===== src/rtl/nn_sequencer_if.sv =====
// rtl/nn_sequencer_if.sv - handshake and memory/datapath control bundle for nn_sequencer
interface nn_sequencer_if #(
    parameter int N_NEURON = 4,
    parameter int AW       = 8
);
    localparam int XW = $clog2(N_NEURON);

    logic          fill;
    logic          req;
    logic          ack_fill;
    logic          ack_network;
    logic [AW-1:0] w_addr;
    logic          w_we;
    logic [XW-1:0] x_addr;
    logic          mac_clr;
    logic          mac_en;
    logic          act_en;
    logic          y_we;
    logic [XW-1:0] y_addr;
    logic          buf_sel;

    modport master (
        output fill, req,
        input  ack_fill, ack_network, w_addr, w_we, x_addr,
               mac_clr, mac_en, act_en, y_we, y_addr, buf_sel
    );

    modport slave (
        input  fill, req,
        output ack_fill, ack_network, w_addr, w_we, x_addr,
               mac_clr, mac_en, act_en, y_we, y_addr, buf_sel
    );
endinterface


===== src/rtl/nn_sequencer.sv =====
// rtl/nn_sequencer.sv - weight-fill and layer/neuron/input compute sequencer for a square tanh MLP
module nn_sequencer #(
    parameter int N_NEURON = 4,
    parameter int N_LAYER  = 2,
    parameter int AW       = 8
) (
    input  logic            clk,
    input  logic            rst,
    nn_sequencer_if.slave   bus
);
    localparam int XW        = $clog2(N_NEURON);
    localparam int LW        = (N_LAYER > 1) ? $clog2(N_LAYER) : 1;
    localparam int FILL_LAST = N_LAYER * N_NEURON * N_NEURON - 1;

    typedef enum logic [2:0] {
        S_IDLE,
        S_FILL,
        S_FDONE,
        S_MAC,
        S_ACT,
        S_WR,
        S_DONE
    } state_t;

    state_t        state_q, state_d;
    logic [AW-1:0] fcnt_q, fcnt_d;
    logic [LW-1:0] l_q, l_d;
    logic [XW-1:0] o_q, o_d;
    logic [XW-1:0] i_q, i_d;

    logic [AW-1:0] w_addr_q, w_addr_d;
    logic [XW-1:0] x_addr_q, x_addr_d;
    logic [XW-1:0] y_addr_q, y_addr_d;
    logic          w_we_q, w_we_d;
    logic          mac_clr_q, mac_clr_d;
    logic          mac_en_q, mac_en_d;
    logic          act_en_q, act_en_d;
    logic          y_we_q, y_we_d;
    logic          buf_sel_q, buf_sel_d;
    logic          ack_fill_q, ack_fill_d;
    logic          ack_net_q, ack_net_d;

    always_ff @(posedge clk) begin
        if (rst) begin
            state_q    <= S_IDLE;
            fcnt_q     <= '0;
            l_q        <= '0;
            o_q        <= '0;
            i_q        <= '0;
            w_addr_q   <= '0;
            x_addr_q   <= '0;
            y_addr_q   <= '0;
            w_we_q     <= 1'b0;
            mac_clr_q  <= 1'b0;
            mac_en_q   <= 1'b0;
            act_en_q   <= 1'b0;
            y_we_q     <= 1'b0;
            buf_sel_q  <= 1'b0;
            ack_fill_q <= 1'b0;
            ack_net_q  <= 1'b0;
        end else begin
            state_q    <= state_d;
            fcnt_q     <= fcnt_d;
            l_q        <= l_d;
            o_q        <= o_d;
            i_q        <= i_d;
            w_addr_q   <= w_addr_d;
            x_addr_q   <= x_addr_d;
            y_addr_q   <= y_addr_d;
            w_we_q     <= w_we_d;
            mac_clr_q  <= mac_clr_d;
            mac_en_q   <= mac_en_d;
            act_en_q   <= act_en_d;
            y_we_q     <= y_we_d;
            buf_sel_q  <= buf_sel_d;
            ack_fill_q <= ack_fill_d;
            ack_net_q  <= ack_net_d;
        end
    end

    always_comb begin
        state_d = state_q;
        fcnt_d  = fcnt_q;
        l_d     = l_q;
        o_d     = o_q;
        i_d     = i_q;

        case (state_q)
            S_IDLE: begin
                fcnt_d = '0;
                l_d    = '0;
                o_d    = '0;
                i_d    = '0;
                if (bus.fill)     state_d = S_FILL;
                else if (bus.req) state_d = S_MAC;
            end
            S_FILL: begin
                if (!bus.fill) begin
                    state_d = S_IDLE;
                    fcnt_d  = '0;
                end else if (fcnt_q == AW'(FILL_LAST)) begin
                    state_d = S_FDONE;
                end else begin
                    fcnt_d = fcnt_q + 1'b1;
                end
            end
            S_FDONE: begin
                if (!bus.fill) begin
                    state_d = S_IDLE;
                    fcnt_d  = '0;
                end
            end
            S_MAC, S_ACT, S_WR, S_DONE: begin
                if (!bus.req) begin
                    state_d = S_IDLE;
                    l_d     = '0;
                    o_d     = '0;
                    i_d     = '0;
                end else if (state_q == S_MAC) begin
                    if (i_q == XW'(N_NEURON - 1)) state_d = S_ACT;
                    else                          i_d     = i_q + 1'b1;
                end else if (state_q == S_ACT) begin
                    state_d = S_WR;
                    i_d     = '0;
                end else if (state_q == S_WR) begin
                    if (o_q != XW'(N_NEURON - 1)) begin
                        o_d     = o_q + 1'b1;
                        state_d = S_MAC;
                    end else if (l_q != LW'(N_LAYER - 1)) begin
                        o_d     = '0;
                        l_d     = l_q + 1'b1;
                        state_d = S_MAC;
                    end else begin
                        state_d = S_DONE;
                    end
                end
            end
            default: state_d = S_IDLE;
        endcase
    end

    // Outputs are decoded from the next state so the registered copies line up with state_q.
    always_comb begin
        w_addr_d   = '0;
        x_addr_d   = '0;
        y_addr_d   = '0;
        w_we_d     = 1'b0;
        mac_clr_d  = 1'b0;
        mac_en_d   = 1'b0;
        act_en_d   = 1'b0;
        y_we_d     = 1'b0;
        ack_fill_d = 1'b0;
        ack_net_d  = 1'b0;
        buf_sel_d  = l_d[0];

        case (state_d)
            S_FILL: begin
                w_we_d   = 1'b1;
                w_addr_d = fcnt_d;
            end
            S_FDONE: ack_fill_d = 1'b1;
            S_MAC: begin
                mac_en_d  = 1'b1;
                mac_clr_d = (i_d == '0);
                x_addr_d  = i_d;
                w_addr_d  = AW'(l_d) * AW'(N_NEURON * N_NEURON)
                          + AW'(o_d) * AW'(N_NEURON)
                          + AW'(i_d);
            end
            S_ACT: act_en_d = 1'b1;
            S_WR: begin
                y_we_d   = 1'b1;
                y_addr_d = o_d;
            end
            S_DONE: ack_net_d = 1'b1;
            default: ;
        endcase
    end

    assign bus.w_addr      = w_addr_q;
    assign bus.w_we        = w_we_q;
    assign bus.x_addr      = x_addr_q;
    assign bus.mac_clr     = mac_clr_q;
    assign bus.mac_en      = mac_en_q;
    assign bus.act_en      = act_en_q;
    assign bus.y_we        = y_we_q;
    assign bus.y_addr      = y_addr_q;
    assign bus.buf_sel     = buf_sel_q;
    assign bus.ack_fill    = ack_fill_q;
    assign bus.ack_network = ack_net_q;
endmodule


===== src/flat_wrapper.sv =====
// flat-port wrapper written by rule: the top's interface ports become plain ports
module nn_sequencer_flat 
#(
    parameter int N_NEURON = 4,
    parameter int N_LAYER  = 2,
    parameter int AW       = 8
)
  (clk, rst, bus_fill, bus_req, bus_ack_fill, bus_ack_network, bus_w_addr, bus_w_we, bus_x_addr, bus_mac_clr, bus_mac_en, bus_act_en, bus_y_we, bus_y_addr, bus_buf_sel);
  nn_sequencer_if #(.N_NEURON(N_NEURON), .AW(AW)) bus_i ();
  input  logic clk;
  input  logic rst;
  input wire logic [$bits(bus_i.fill)-1:0] bus_fill;
  input wire logic [$bits(bus_i.req)-1:0] bus_req;
  output wire logic [$bits(bus_i.ack_fill)-1:0] bus_ack_fill;
  output wire logic [$bits(bus_i.ack_network)-1:0] bus_ack_network;
  output wire logic [$bits(bus_i.w_addr)-1:0] bus_w_addr;
  output wire logic [$bits(bus_i.w_we)-1:0] bus_w_we;
  output wire logic [$bits(bus_i.x_addr)-1:0] bus_x_addr;
  output wire logic [$bits(bus_i.mac_clr)-1:0] bus_mac_clr;
  output wire logic [$bits(bus_i.mac_en)-1:0] bus_mac_en;
  output wire logic [$bits(bus_i.act_en)-1:0] bus_act_en;
  output wire logic [$bits(bus_i.y_we)-1:0] bus_y_we;
  output wire logic [$bits(bus_i.y_addr)-1:0] bus_y_addr;
  output wire logic [$bits(bus_i.buf_sel)-1:0] bus_buf_sel;
  assign bus_i.fill = bus_fill;
  assign bus_i.req = bus_req;
  assign bus_ack_fill = bus_i.ack_fill;
  assign bus_ack_network = bus_i.ack_network;
  assign bus_w_addr = bus_i.w_addr;
  assign bus_w_we = bus_i.w_we;
  assign bus_x_addr = bus_i.x_addr;
  assign bus_mac_clr = bus_i.mac_clr;
  assign bus_mac_en = bus_i.mac_en;
  assign bus_act_en = bus_i.act_en;
  assign bus_y_we = bus_i.y_we;
  assign bus_y_addr = bus_i.y_addr;
  assign bus_buf_sel = bus_i.buf_sel;
  nn_sequencer #(.N_NEURON(N_NEURON), .N_LAYER(N_LAYER), .AW(AW)) u_core (.clk(clk), .rst(rst), .bus(bus_i));
endmodule

===== config.mk =====
export PLATFORM = ihp-sg13g2
export DESIGN_NAME = nn_sequencer_flat
export DESIGN_NICKNAME = d
export VERILOG_FILES = /design/src/rtl/nn_sequencer_if.sv /design/src/rtl/nn_sequencer.sv /design/src/flat_wrapper.sv
export SDC_FILE = /design/constraint.sdc
export NUM_CORES = 1
export LEC_CHECK = 0
export BUFFER_PORTS_ARGS = -buffer_cell sg13g2_buf_2
export CORE_ASPECT_RATIO = 1.1
export CORE_MARGIN = 20
export CORE_UTILIZATION = 35
export DETAILED_ROUTE_END_ITERATION = 12
export PLACE_DENSITY = 0.59
export SYNTH_ARGS = -nofsm -noshare
export SYNTH_HDL_FRONTEND = slang
export SYNTH_SLANG_ARGS = --single-unit

===== constraint.sdc =====
create_clock -name clk -period 1.9 [get_ports clk]
set_clock_uncertainty 0.1 [all_clocks]
set_input_delay 0.38 -clock clk [delete_from_list [all_inputs] [get_ports clk]]
set_output_delay 0.38 -clock clk [all_outputs]
set_load 0.01 [all_outputs]

==> results of run 1 <==
worst paths after layout:
path | from | end | slack [ns] | cells past startpoint
worst max-delay path | u_core.fcnt_q[0]$_SDFF_PP0_ | u_core.bus.w_addr[3]$_SDFF_PP0_ | 0.37 | 7
worst min-delay path | u_core.fcnt_q[5]$_SDFF_PP0_ | u_core.fcnt_q[5]$_SDFF_PP0_ | 0.25 | 2
worst min register to register | u_core.fcnt_q[5]$_SDFF_PP0_ | u_core.fcnt_q[5]$_SDFF_PP0_ | 0.25 | 2
worst max register to register | u_core.fcnt_q[0]$_SDFF_PP0_ | u_core.bus.w_addr[3]$_SDFF_PP0_ | 0.37 | 7
metal layers:
metal | wire [um] | share of wire [%]
Metal2 | 3200 | 55
Metal3 | 2480 | 43
Metal4 | 135 | 2.3
Metal5 | 0 | 0
power breakdown:
part	internal (mW)	switching, mW	total (mW)
Sequential	1.01	0.00775	1.02
Clock	0.181	0.176	0.358
Combinational	0.0363	0.0696	0.106
Total	1.23	0.254	1.48
flip-flops by register name, indices dropped and copies added, names as in the netlist:
| register | count |
|---|---|
| u_core.bus.w_addr | 8 |
| u_core.fcnt_q | 8 |
| u_core.state_q | 3 |
| u_core.bus.x_addr | 2 |
| u_core.bus.y_addr | 2 |
| u_core.i_q | 2 |
| u_core.o_q | 2 |
| u_core.bus.ack_fill | 1 |
| u_core.bus.ack_network | 1 |
| u_core.bus.act_en | 1 |
| u_core.bus.buf_sel | 1 |
| u_core.bus.mac_clr | 1 |
| u_core.bus.mac_en | 1 |
| u_core.bus.w_we | 1 |
| u_core.bus.y_we | 1 |
cell type report:
type | instances | area [sq um]
Fill cell | 579 | 5150
Sequential cell | 35 | 1710
Multi-Input combinational cell | 148 | 1420
Timing Repair Buffer | 37 | 310
Tie cell | 35 | 254
Clock buffer | 9 | 131
Inverter | 9 | 54.4
Clock inverter | 5 | 27.2
cells by family after synthesis:
| kind of cell | after synthesis | synth area share (%) |
|---|---|---|
| AND/OR/NAND/NOR | 95 | 26.6 |
| AO/OA/AOI/OAI | 49 | 14.8 |
| flip-flops | 35 | 52.1 |
| buffers and inverters | 18 | 4.52 |
| XOR/XNOR | 4 | 1.76 |
| other | 1 | 0.221 |
through the flow:
step	worst slack, ns	total power [mW]	util [%]	std cells	hold slack (ns)
after global routing	0.240	1.54	43.2	278	0.284
final	0.370	1.48	43.2	278	0.255
after floorplan	0.573	1.11	-	236	0.217
after detailed placement	0.303	1.14	41.4	264	0.243
after CTS	0.374	1.50	43.2	278	0.256
after global placement	0.309	1.13	41.4	264	0.243
synthesized netlist by cell type:
master,count
nand2b_2,2
nand2b_1,3
buf_2,3
buf_8,1
inv_4,1
a21oi_1,16
nor2b_2,1
nor2b_1,12
xnor2_1,3
a221oi_1,3
nor3_2,1
nor3_1,9
nand3_1,6
a21oi_2,1
nand2_1,13
tiehi,1
nand4_1,4
and3_1,2
a22oi_1,6
or2_1,2
nand3b_1,1
o21ai_1,20
a21o_1,3
and3_2,1
inv_1,8
or3_1,1
nor4_1,5
and4_1,1
nor2_1,16
buf_1,4
dfrbpq_1,35
buf_4,1
and2_1,13
xor2_1,1
nand2_2,2
worst register-to-register path, stage delays in order, from the launching register on:
cell      delay [ns]
dfrbpq_1        0.25
and3_2          0.21
nand4_1         0.23
o21ai_1         0.16
a21oi_2         0.11
buf_1           0.15
o21ai_1         0.11
and2_1          0.11
==> results by group, run 1 <==
Clocking
  – TritonCTS clock tree: built
  – Clock H-tree levels: 3
  – Sink count of the clock tree: 35
  – TritonCTS Buffers: 9
  – Max Buffers Root-to-Sink: 2
  – CTS root buffer: buf_4
  – Total of cells resized after clock tree synthesis: 0
  – Total of hold buffers inserted after clock tree synthesis: 0
  – Worst skew pair latency: 0.22 ns
  – Post-CTS Repair Setup Buffers: 0
  – Clock transition at the registers of the reported paths: 0.04 ns

Finish
  – ANT cells: 0
  – Share of final-layout standard cells stronger than drive strength 1: 14.7%
  – Top library cells by usage in the layout, fill and taps aside: 35 x dfrbpq_1, 35 x tiehi, 23 x buf_2
  – Final cell area excluding filler cells: 3910 sq um
  – Area growth syn-to-layout: 18.9%
  – Number of nets in the final layout: 279

STA
  – Tightest Pin Transition: 0.307 ns
  – Minimum period implied by the final worst setup slack: 1.53 ns
  – Max-fanout violation count: 0
  – Headroom to the max-slew limit: 87.7%
  – TNS Setup: 0 ns
  – Timing-limited maximum frequency: 654 MHz
  – Final setup fails: 0
  – Crit share post-route: 80.5%
  – Max-slew violation total from the final report: 0
  – RSZ-0062 raised after global routing: false
  – Final number of hold-violating endpoints: 0

Floorplanning
  – Well Taps: 0
  – Die area: 18800 sq um
  – Number of cell rows: 26
  – Die Wd: 132 um
  – Die Y: 142 um
  – Core area: 9060 sq um
  – Starting utilization of the core area: 36.3%
  – Number of primary I/O pins: 24

Critical path
  – Crit path kind: flip-flop to flip-flop
  – Kind of start point of the critical path: flip-flop
  – Largest fanout of any net on the critical path: 8
  – Critical path buffer and inverter count: 1
  – Required arrival time at the worst endpoint: 1.90 ns
  – Cell repeated most along the worst path: o21ai_1
  – Endpoint kind of the worst setup timing path: flip-flop
  – Worst-path cell chain: and3_2, nand4_1, o21ai_1, a21oi_2, buf_1, o21ai_1, and2_1
  – Gate family responsible for the most delay along the worst path: simple AND/OR/NAND/NOR gates
  – Arrival time worst endpoint: 1.53 ns
  – Worst-path cell with the longest stage delay: dfrbpq_1
  – Peak per-stage delay on the critical path: 0.25 ns

Synth
  – Number of synthesis warnings: 1
  – Top cells by area, synth: dfrbpq_1 52%, o21ai_1 5.5%, a21oi_1 4.4%, and2_1 3.6%, nor2_1 3.5%
  – Count of distinct cell types in the synthesized netlist: 35
  – Cell area after technology mapping: 3290 sq um
  – Area fraction of the dominant cell type after synthesis: 52.1%
  – Sequential fraction of the synthesis area: 52.1%
  – Area leader, netlist: dfrbpq_1
  – Synth Register Bits: 35
  – Gate Count Post-Synth: 202
  – Mean cell area of the mapped netlist: 16.3 sq um

Power
  – Leakage power: 330 nW
  – Pwr per Cell Area: 379 nW/um^2
  – Maximum resistive drop on vdd: 2.03 mV

Drt
  – Via count normalized by instance count: 5.51
  – Number of remaining DRC errors: 0
  – Via total after detailed routing: 1532
  – Antenna-violating nets left: 0
  – Total wire length: 5.82 mm
  – Number of search-and-repair iterations in the first detailed-routing pass: 4
  – Initial drt markers: 85
  – Routed length per instance: 20.9 um

Run status
  – Run status: finished clean

Placed design
  – Hpwl dp: 4.51 mm
  – Area of placed instances: 3750 sq um
  – # port buffers: 23
  – Last weighted congestion value of the routability-driven placer: 0.465

GRT
  – Total track usage: 4.58%
  – GR Overflow Total: 0
  – Fraction of Metal3 tracks used by global routing: 6.93%
  – Global-route wire length before repair: 9.44 mm
  – Most Used Layer, Global Route: Metal2
  – Maximum number of pins on one net before global-route repair: 9
  – Metal4 global-route usage: 0.154%
  – Global-route Metal2 utilization: 11.9%
  – Antenna violations before repair: 0
  – Via count of the first global-routing pass: 1597

Flow run
  – Number of max-capacitance violations reported: 0

Worst hold path
  – Worst hold path type: flip-flop to flip-flop
Power figures use the tool's default switching activity.
==> run 2, diff against run 1 <==
==> constraint.sdc (replaced) <==
create_clock -name clk -period 1.5 [get_ports clk]
set_clock_uncertainty 0.1 [all_clocks]
set_input_delay 0.3 -clock clk [delete_from_list [all_inputs] [get_ports clk]]
set_output_delay 0.3 -clock clk [all_outputs]
set_load 0.01 [all_outputs]
==> run 2 against run 1 <==
Effect of this change: final cell count up 2.5%; sequential share of layout area down 0.86 points; die area unchanged; critical path type unchanged; routed wire length up 1.4%; non-clock buffer count up 7.
==> results by group, run 2 (synthesized netlist as in run 1, its figures left out) <==
Power
  – Total internal power: 1.57 mW
  – Net Switching: 320 uW
  – Fraction of power consumed by the clock network: 23.8%
  – Pwr per Cell Area: 473 nW/um^2
  – Part of the power in registers: 68.3%
  – Leakage power: 326 nW
  – Overall power: 1.89 mW
  – Switching Share: 17.0%
  – Logic gate share of total power: 7.9%
  – Maximum resistive drop on vdd: 3.54 mV

Drt
  – Via total after detailed routing: 1546
  – Antenna-violating nets left: 0
  – Number of search-and-repair iterations in the first detailed-routing pass: 4
  – Initial drt markers: 165
  – Total wire length: 5.90 mm
  – Number of remaining DRC errors: 0
  – Via count normalized by instance count: 5.42
  – Routed length per instance: 20.7 um

Worst hold path
  – Worst hold path type: input port to flip-flop
  – Worst Hold Depth: 2
  – Worst Min Path Start: rst

Critical path
  – Arrival time worst endpoint: 1.38 ns
  – Required arrival time at the worst endpoint: 1.50 ns
  – Worst-path cell chain: and3_2, nand4_1, buf_1, a21oi_1, nand2_2, nand2b_2, buf_1, nor3_1
  – Endpoint kind of the worst setup timing path: flip-flop
  – Cell repeated most along the worst path: buf_1
  – Critical Path Start: u_core.fcnt_q[1]$_SDFF_PP0_
  – Worst-path cell with the longest stage delay: dfrbpq_1
  – Largest fanout of any net on the critical path: 5
  – Kind of start point of the critical path: flip-flop
  – Depth of the worst register-to-register path: 8
  – Worst reg2reg path startpoint: u_core.fcnt_q[1]$_SDFF_PP0_
  – Peak per-stage delay on the critical path: 0.23 ns
  – Crit path kind: flip-flop to flip-flop

STA
  – Final number of hold-violating endpoints: 0
  – TNS Setup: 0 ns
  – Tightest Pin Transition: 0.215 ns
  – Crit share post-route: 91.9%
  – Final setup fails: 0
  – RSZ-0062 raised after global routing: false
  – Timing-limited maximum frequency: 726 MHz
  – Worst-case setup margin in the final layout: 0.122 ns
  – Max-slew violation total from the final report: 0
  – Minimum period implied by the final worst setup slack: 1.38 ns
  – Max-fanout violation count: 0
  – Hold WS: 0.132 ns
  – Headroom to the max-slew limit: 91.4%

Placed design
  – Last weighted congestion value of the routability-driven placer: 0.461
  – # port buffers: 23
  – Area of placed instances: 3820 sq um
  – Placement-stage worst setup slack: 0.0529 ns
  – Hpwl dp: 4.60 mm
  – Number of placed instances with taps included: 271

Clocking
  – Post-CTS Repair Setup Buffers: 0
  – Worst skew pair latency: 0.23 ns
  – TritonCTS clock tree: built
  – Sink count of the clock tree: 35
  – TritonCTS Buffers: 9
  – Clock H-tree levels: 3
  – Clock transition at the registers of the reported paths: 0.05 ns
  – Max Buffers Root-to-Sink: 2
  – Total of hold buffers inserted after clock tree synthesis: 0
  – CTS root buffer: buf_4

Floorplanning
  – Well Taps: 0
  – Number of primary I/O pins: 24
  – Core area: 9060 sq um
  – Die Y: 142 um
  – Starting utilization of the core area: 36.3%
  – Die Wd: 132 um
  – Die area: 18800 sq um
  – Number of cell rows: 26

Finish
  – Top library cells by usage in the layout, fill and taps aside: 35 x dfrbpq_1, 35 x tiehi, 26 x buf_2
  – Area growth syn-to-layout: 21.2%
  – Number of nets in the final layout: 286
  – Final non-filler cell total: 285
  – Share of final-layout standard cells stronger than drive strength 1: 16.1%
  – Number of filler instances in the final layout: 582
  – ANT cells: 0
  – Fraction of the core area covered by cells at the end of the flow: 44.1%
  – Final cell area excluding filler cells: 3990 sq um

GRT
  – Total track usage: 4.63%
  – Global-route wire length before repair: 9.44 mm
  – Antenna violations before repair: 0
  – GR Overflow Total: 0
  – Maximum number of pins on one net before global-route repair: 9
  – Via count of the first global-routing pass: 1575

Run status
  – Run status: finished clean

Flow run
  – Number of max-capacitance violations reported: 0
==> run 2: changes by cell type in the layout (fill, tap and decap cells not counted) <==
cell / before / now
buf_1: 14 / 17
buf_2: 23 / 26
a21oi_1: 16 / 15
a21oi_2: 1 / 2
buf_8: 0 / 1
==> run 2: repair_timing <==
item / in CTS / in global routing
endpoints found under the hold margin: 0 / 0
resized for setup: 0 / 2
setup endpoints to repair: 0 / 4
==> run 2: critical path, delay by kind of cell (launching register included) <==
family / cells / cell delay (ns)
and+or+nand+nor: 5 / 0.57
buffers and inverters: 2 / 0.24
DFF: 1 / 0.23
AOI/OAI and AO/OA: 1 / 0.09
==> run 2: worst paths after layout <==
check                                     to  slack, ns
min reg2reg      u_core.fcnt_q[5]$_SDFF_PP0_       0.26
min              u_core.fcnt_q[3]$_SDFF_PP0_       0.13
max reg2reg  u_core.bus.w_addr[5]$_SDFF_PP0_       0.12
max          u_core.bus.w_addr[5]$_SDFF_PP0_       0.12
==> run 2: cell type report <==
| cell class | count | area (sq um) | share of cell area (%) |
|---|---|---|---|
| clock inverter | 5 | 27.2 | 0.682 |
| sequential | 35 | 1710 | 43.0 |
| tie | 35 | 254 | 6.37 |
| inverter | 9 | 54.4 | 1.36 |
| timing repair buffer | 44 | 383 | 9.60 |
| multi-input combinational | 148 | 1430 | 35.7 |
| clock buffer | 9 | 131 | 3.27 |
==> run 2: power groups by stage <==
stage	combinational, mW	sequential (mW)	clock [mW]
floorplan	0.105	1.30	0
global placement	0.144	1.30	0
detailed placement	0.147	1.30	0
CTS	0.148	1.29	0.471
global route	0.168	1.29	0.510
finish	0.149	1.29	0.449
==> run 2: metal layers <==
| layer | GRT usage (%) | vias up | wire [um] |
|---|---|---|---|
| Metal1 | - | 855 | - |
| Metal2 | 13.0 | 663 | 3420 |
| Metal3 | 6.43 | 28 | 2400 |
| Metal4 | 0 | 0 | 84 |
| Metal5 | 0 | - | 0 |
==> run 3, diff against run 2 <==
--- a/config.mk
+++ b/config.mk
@@ -6,11 +6,13 @@
 export NUM_CORES = 1
 export LEC_CHECK = 0
 export BUFFER_PORTS_ARGS = -buffer_cell sg13g2_buf_2
+export CELL_PAD_IN_SITES_DETAIL_PLACEMENT = 0
+export CELL_PAD_IN_SITES_GLOBAL_PLACEMENT = 1
 export CORE_ASPECT_RATIO = 1.1
-export CORE_MARGIN = 20
-export CORE_UTILIZATION = 35
+export CORE_MARGIN = 35
+export CORE_UTILIZATION = 46
 export DETAILED_ROUTE_END_ITERATION = 12
-export PLACE_DENSITY = 0.59
+export PLACE_DENSITY = 0.87
 export SYNTH_ARGS = -nofsm -noshare
 export SYNTH_HDL_FRONTEND = slang
 export SYNTH_SLANG_ARGS = --single-unit
==> run 3 against run 2 <==
Effect of this change: combinational power about the same; final cell count grew 2.1%; final area rose by 0.82%; maximum frequency rose by 0.92%; critical path type unchanged; largest power group unchanged.
==> results by group, run 3 (synthesized netlist as in run 1, its figures left out) <==
Run status
  – Run status: finished clean

STA
  – Timing-limited maximum frequency: 732 MHz
  – Minimum period implied by the final worst setup slack: 1.37 ns
  – Hold WS: 0.146 ns
  – Final setup fails: 0
  – Max-fanout violation count: 0
  – Tightest Pin Transition: 0.333 ns
  – Max-slew violation total from the final report: 0
  – Headroom to the max-slew limit: 86.7%
  – TNS Setup: 0 ns
  – Final number of hold-violating endpoints: 0
  – Worst-case setup margin in the final layout: 0.134 ns
  – Crit share post-route: 91.1%

Drt
  – Via total after detailed routing: 1574
  – Number of remaining DRC errors: 0
  – Total wire length: 5.95 mm
  – Via count normalized by instance count: 5.41
  – Number of search-and-repair iterations in the first detailed-routing pass: 4
  – Wire length on Metal2: 3.20 mm
  – Routed length on Metal3: 2.63 mm
  – Routed length per instance: 20.4 um
  – DR top layer: Metal4
  – Antenna-violating nets left: 0
  – Routed length on Metal4: 116 um
  – Initial drt markers: 90

Placed design
  – Last weighted congestion value of the routability-driven placer: 0.496
  – # port buffers: 23
  – Placement-stage worst setup slack: 0.0374 ns
  – Area of placed instances: 3820 sq um
  – Number of placed instances with taps included: 273
  – Hpwl dp: 4.77 mm

Finish
  – Share of final-layout standard cells stronger than drive strength 1: 15.8%
  – Top library cells by usage in the layout, fill and taps aside: 35 x tiehi, 34 x dfrbpq_1, 25 x buf_2
  – Number of nets in the final layout: 292
  – Most common cell after layout, fill and taps aside: tiehi
  – Final cell area excluding filler cells: 4020 sq um
  – ANT cells: 0
  – Fraction of the core area covered by cells at the end of the flow: 60.3%
  – Number of filler instances in the final layout: 405
  – Area growth syn-to-layout: 22.2%
  – Final non-filler cell total: 291

Power
  – Maximum resistive drop on vdd: 4.89 mV
  – Logic gate share of total power: 7.8%
  – Overall power: 1.88 mW
  – Part of the power in registers: 68.5%
  – Leakage power: 172 nW
  – Net Switching: 314 uW
  – Fraction of power consumed by the clock network: 23.7%
  – Pwr per Cell Area: 467 nW/um^2
  – Switching Share: 16.7%
  – Total internal power: 1.57 mW

Floorplanning
  – Core area: 6670 sq um
  – Starting utilization of the core area: 49.4%
  – Die Wd: 151 um
  – Number of cell rows: 22
  – Well Taps: 0
  – Number of primary I/O pins: 24
  – Die Y: 159 um
  – Die area: 23900 sq um

Clocking
  – TritonCTS Buffers: 9
  – Clock H-tree levels: 3
  – Max Buffers Root-to-Sink: 2
  – Total of hold buffers inserted after clock tree synthesis: 0
  – TritonCTS clock tree: built
  – Worst skew pair latency: 0.22 ns
  – Clock transition at the registers of the reported paths: 0.04 ns
  – CTS root buffer: buf_4
  – Sink count of the clock tree: 35

GRT
  – Via count of the first global-routing pass: 1592
  – Maximum number of pins on one net before global-route repair: 9
  – GR Overflow Total: 0
  – Antenna violations before repair: 0
  – Total track usage: 3.49%
  – Global-route wire length before repair: 9.60 mm

Critical path
  – Depth of the worst register-to-register path: 5
  – Endpoint kind of the worst setup timing path: flip-flop
  – Critical Path Start: u_core.state_q[0]$_SDFF_PP0_
  – Crit path kind: flip-flop to flip-flop
  – Critical register-to-register path endpoint: u_core.bus.w_addr[6]$_SDFF_PP0_
  – Worst reg2reg path startpoint: u_core.state_q[0]$_SDFF_PP0_
  – Required arrival time at the worst endpoint: 1.47 ns
  – Largest fanout of any net on the critical path: 8
  – Arrival time worst endpoint: 1.34 ns
  – FF-to-FF setup slack: 0.13 ns
  – Kind of start point of the critical path: flip-flop
  – Endpoint of the worst setup timing path: u_core.bus.w_addr[6]$_SDFF_PP0_

Worst hold path
  – Worst hold path type: input port to flip-flop

Flow run
  – Number of max-capacitance violations reported: 0
## run 3: changes by cell type in the layout (fill, tap and decap cells not counted)
cell	previous run	this run
buf_1	17	24
a21oi_1	15	16
a21oi_2	2	1
buf_2	26	25
buf_4	9	10
buf_8	1	0
dfrbpq_1	35	34
dfrbpq_2	0	1
nor2b_1	12	11
nor2b_2	1	2
## run 3: power groups by stage
stage	combinational (mW)	sequential [mW]	clock [mW]
global route	0.165	1.29	0.504
detailed placement	0.139	1.30	0
finish	0.146	1.29	0.445
CTS	0.140	1.29	0.465
floorplan	0.105	1.30	0
global placement	0.139	1.30	0
## run 3: per-layer routing
layer	global-route usage [%]	vias up
Metal1	-	867
Metal4	0	0
Metal2	8.67	681
Metal5	0	-
Metal3	5.54	26
## run 3: cell type report
class | instances | area (sq um) | share of cell area (%)
Sequential cell | 35 | 1720 | 42.7
Timing Repair Buffer | 50 | 415 | 10.3
Inverter | 9 | 54.4 | 1.35
Multi-Input combinational cell | 148 | 1420 | 35.4
Clock inverter | 5 | 27.2 | 0.677
Clock buffer | 9 | 131 | 3.25
Tie cell | 35 | 254 | 6.31
## run 3: how the worst min path moves through the flow
| stage | startpoint | endpoint | slack [ns] | depth (start not counted) |
|---|---|---|---|---|
| 2_1_floorplan | u_core.fcnt_q[5]$_SDFF_PP0_ | u_core.fcnt_q[5]$_SDFF_PP0_ | 0.22 | 2 |
| 3_3_place_gp | u_core.fcnt_q[5]$_SDFF_PP0_ | u_core.fcnt_q[5]$_SDFF_PP0_ | 0.24 | 2 |
| 3_5_place_dp | u_core.fcnt_q[5]$_SDFF_PP0_ | u_core.fcnt_q[5]$_SDFF_PP0_ | 0.24 | 2 |
| 4_1_cts | rst | u_core.fcnt_q[5]$_SDFF_PP0_ | 0.14 | 2 |
| 5_1_grt | rst | u_core.fcnt_q[5]$_SDFF_PP0_ | 0.13 | 2 |
| 6_report | rst | u_core.fcnt_q[5]$_SDFF_PP0_ | 0.15 | 2 |
## run 3: worst max-delay path, stage by stage, from the launching register on
cell	delay, ns
dfrbpq_1	0.25
buf_1	0.17
o21ai_1	0.07
a22oi_1	0.28
inv_1	0.18
nor4_1	0.16
## run 3: what timing repair did
item / 4_1_cts / 5_1_grt
setup buffers: 0 / 4
endpoints found under the setup margin: 0 / 11
resized for setup: 0 / 4
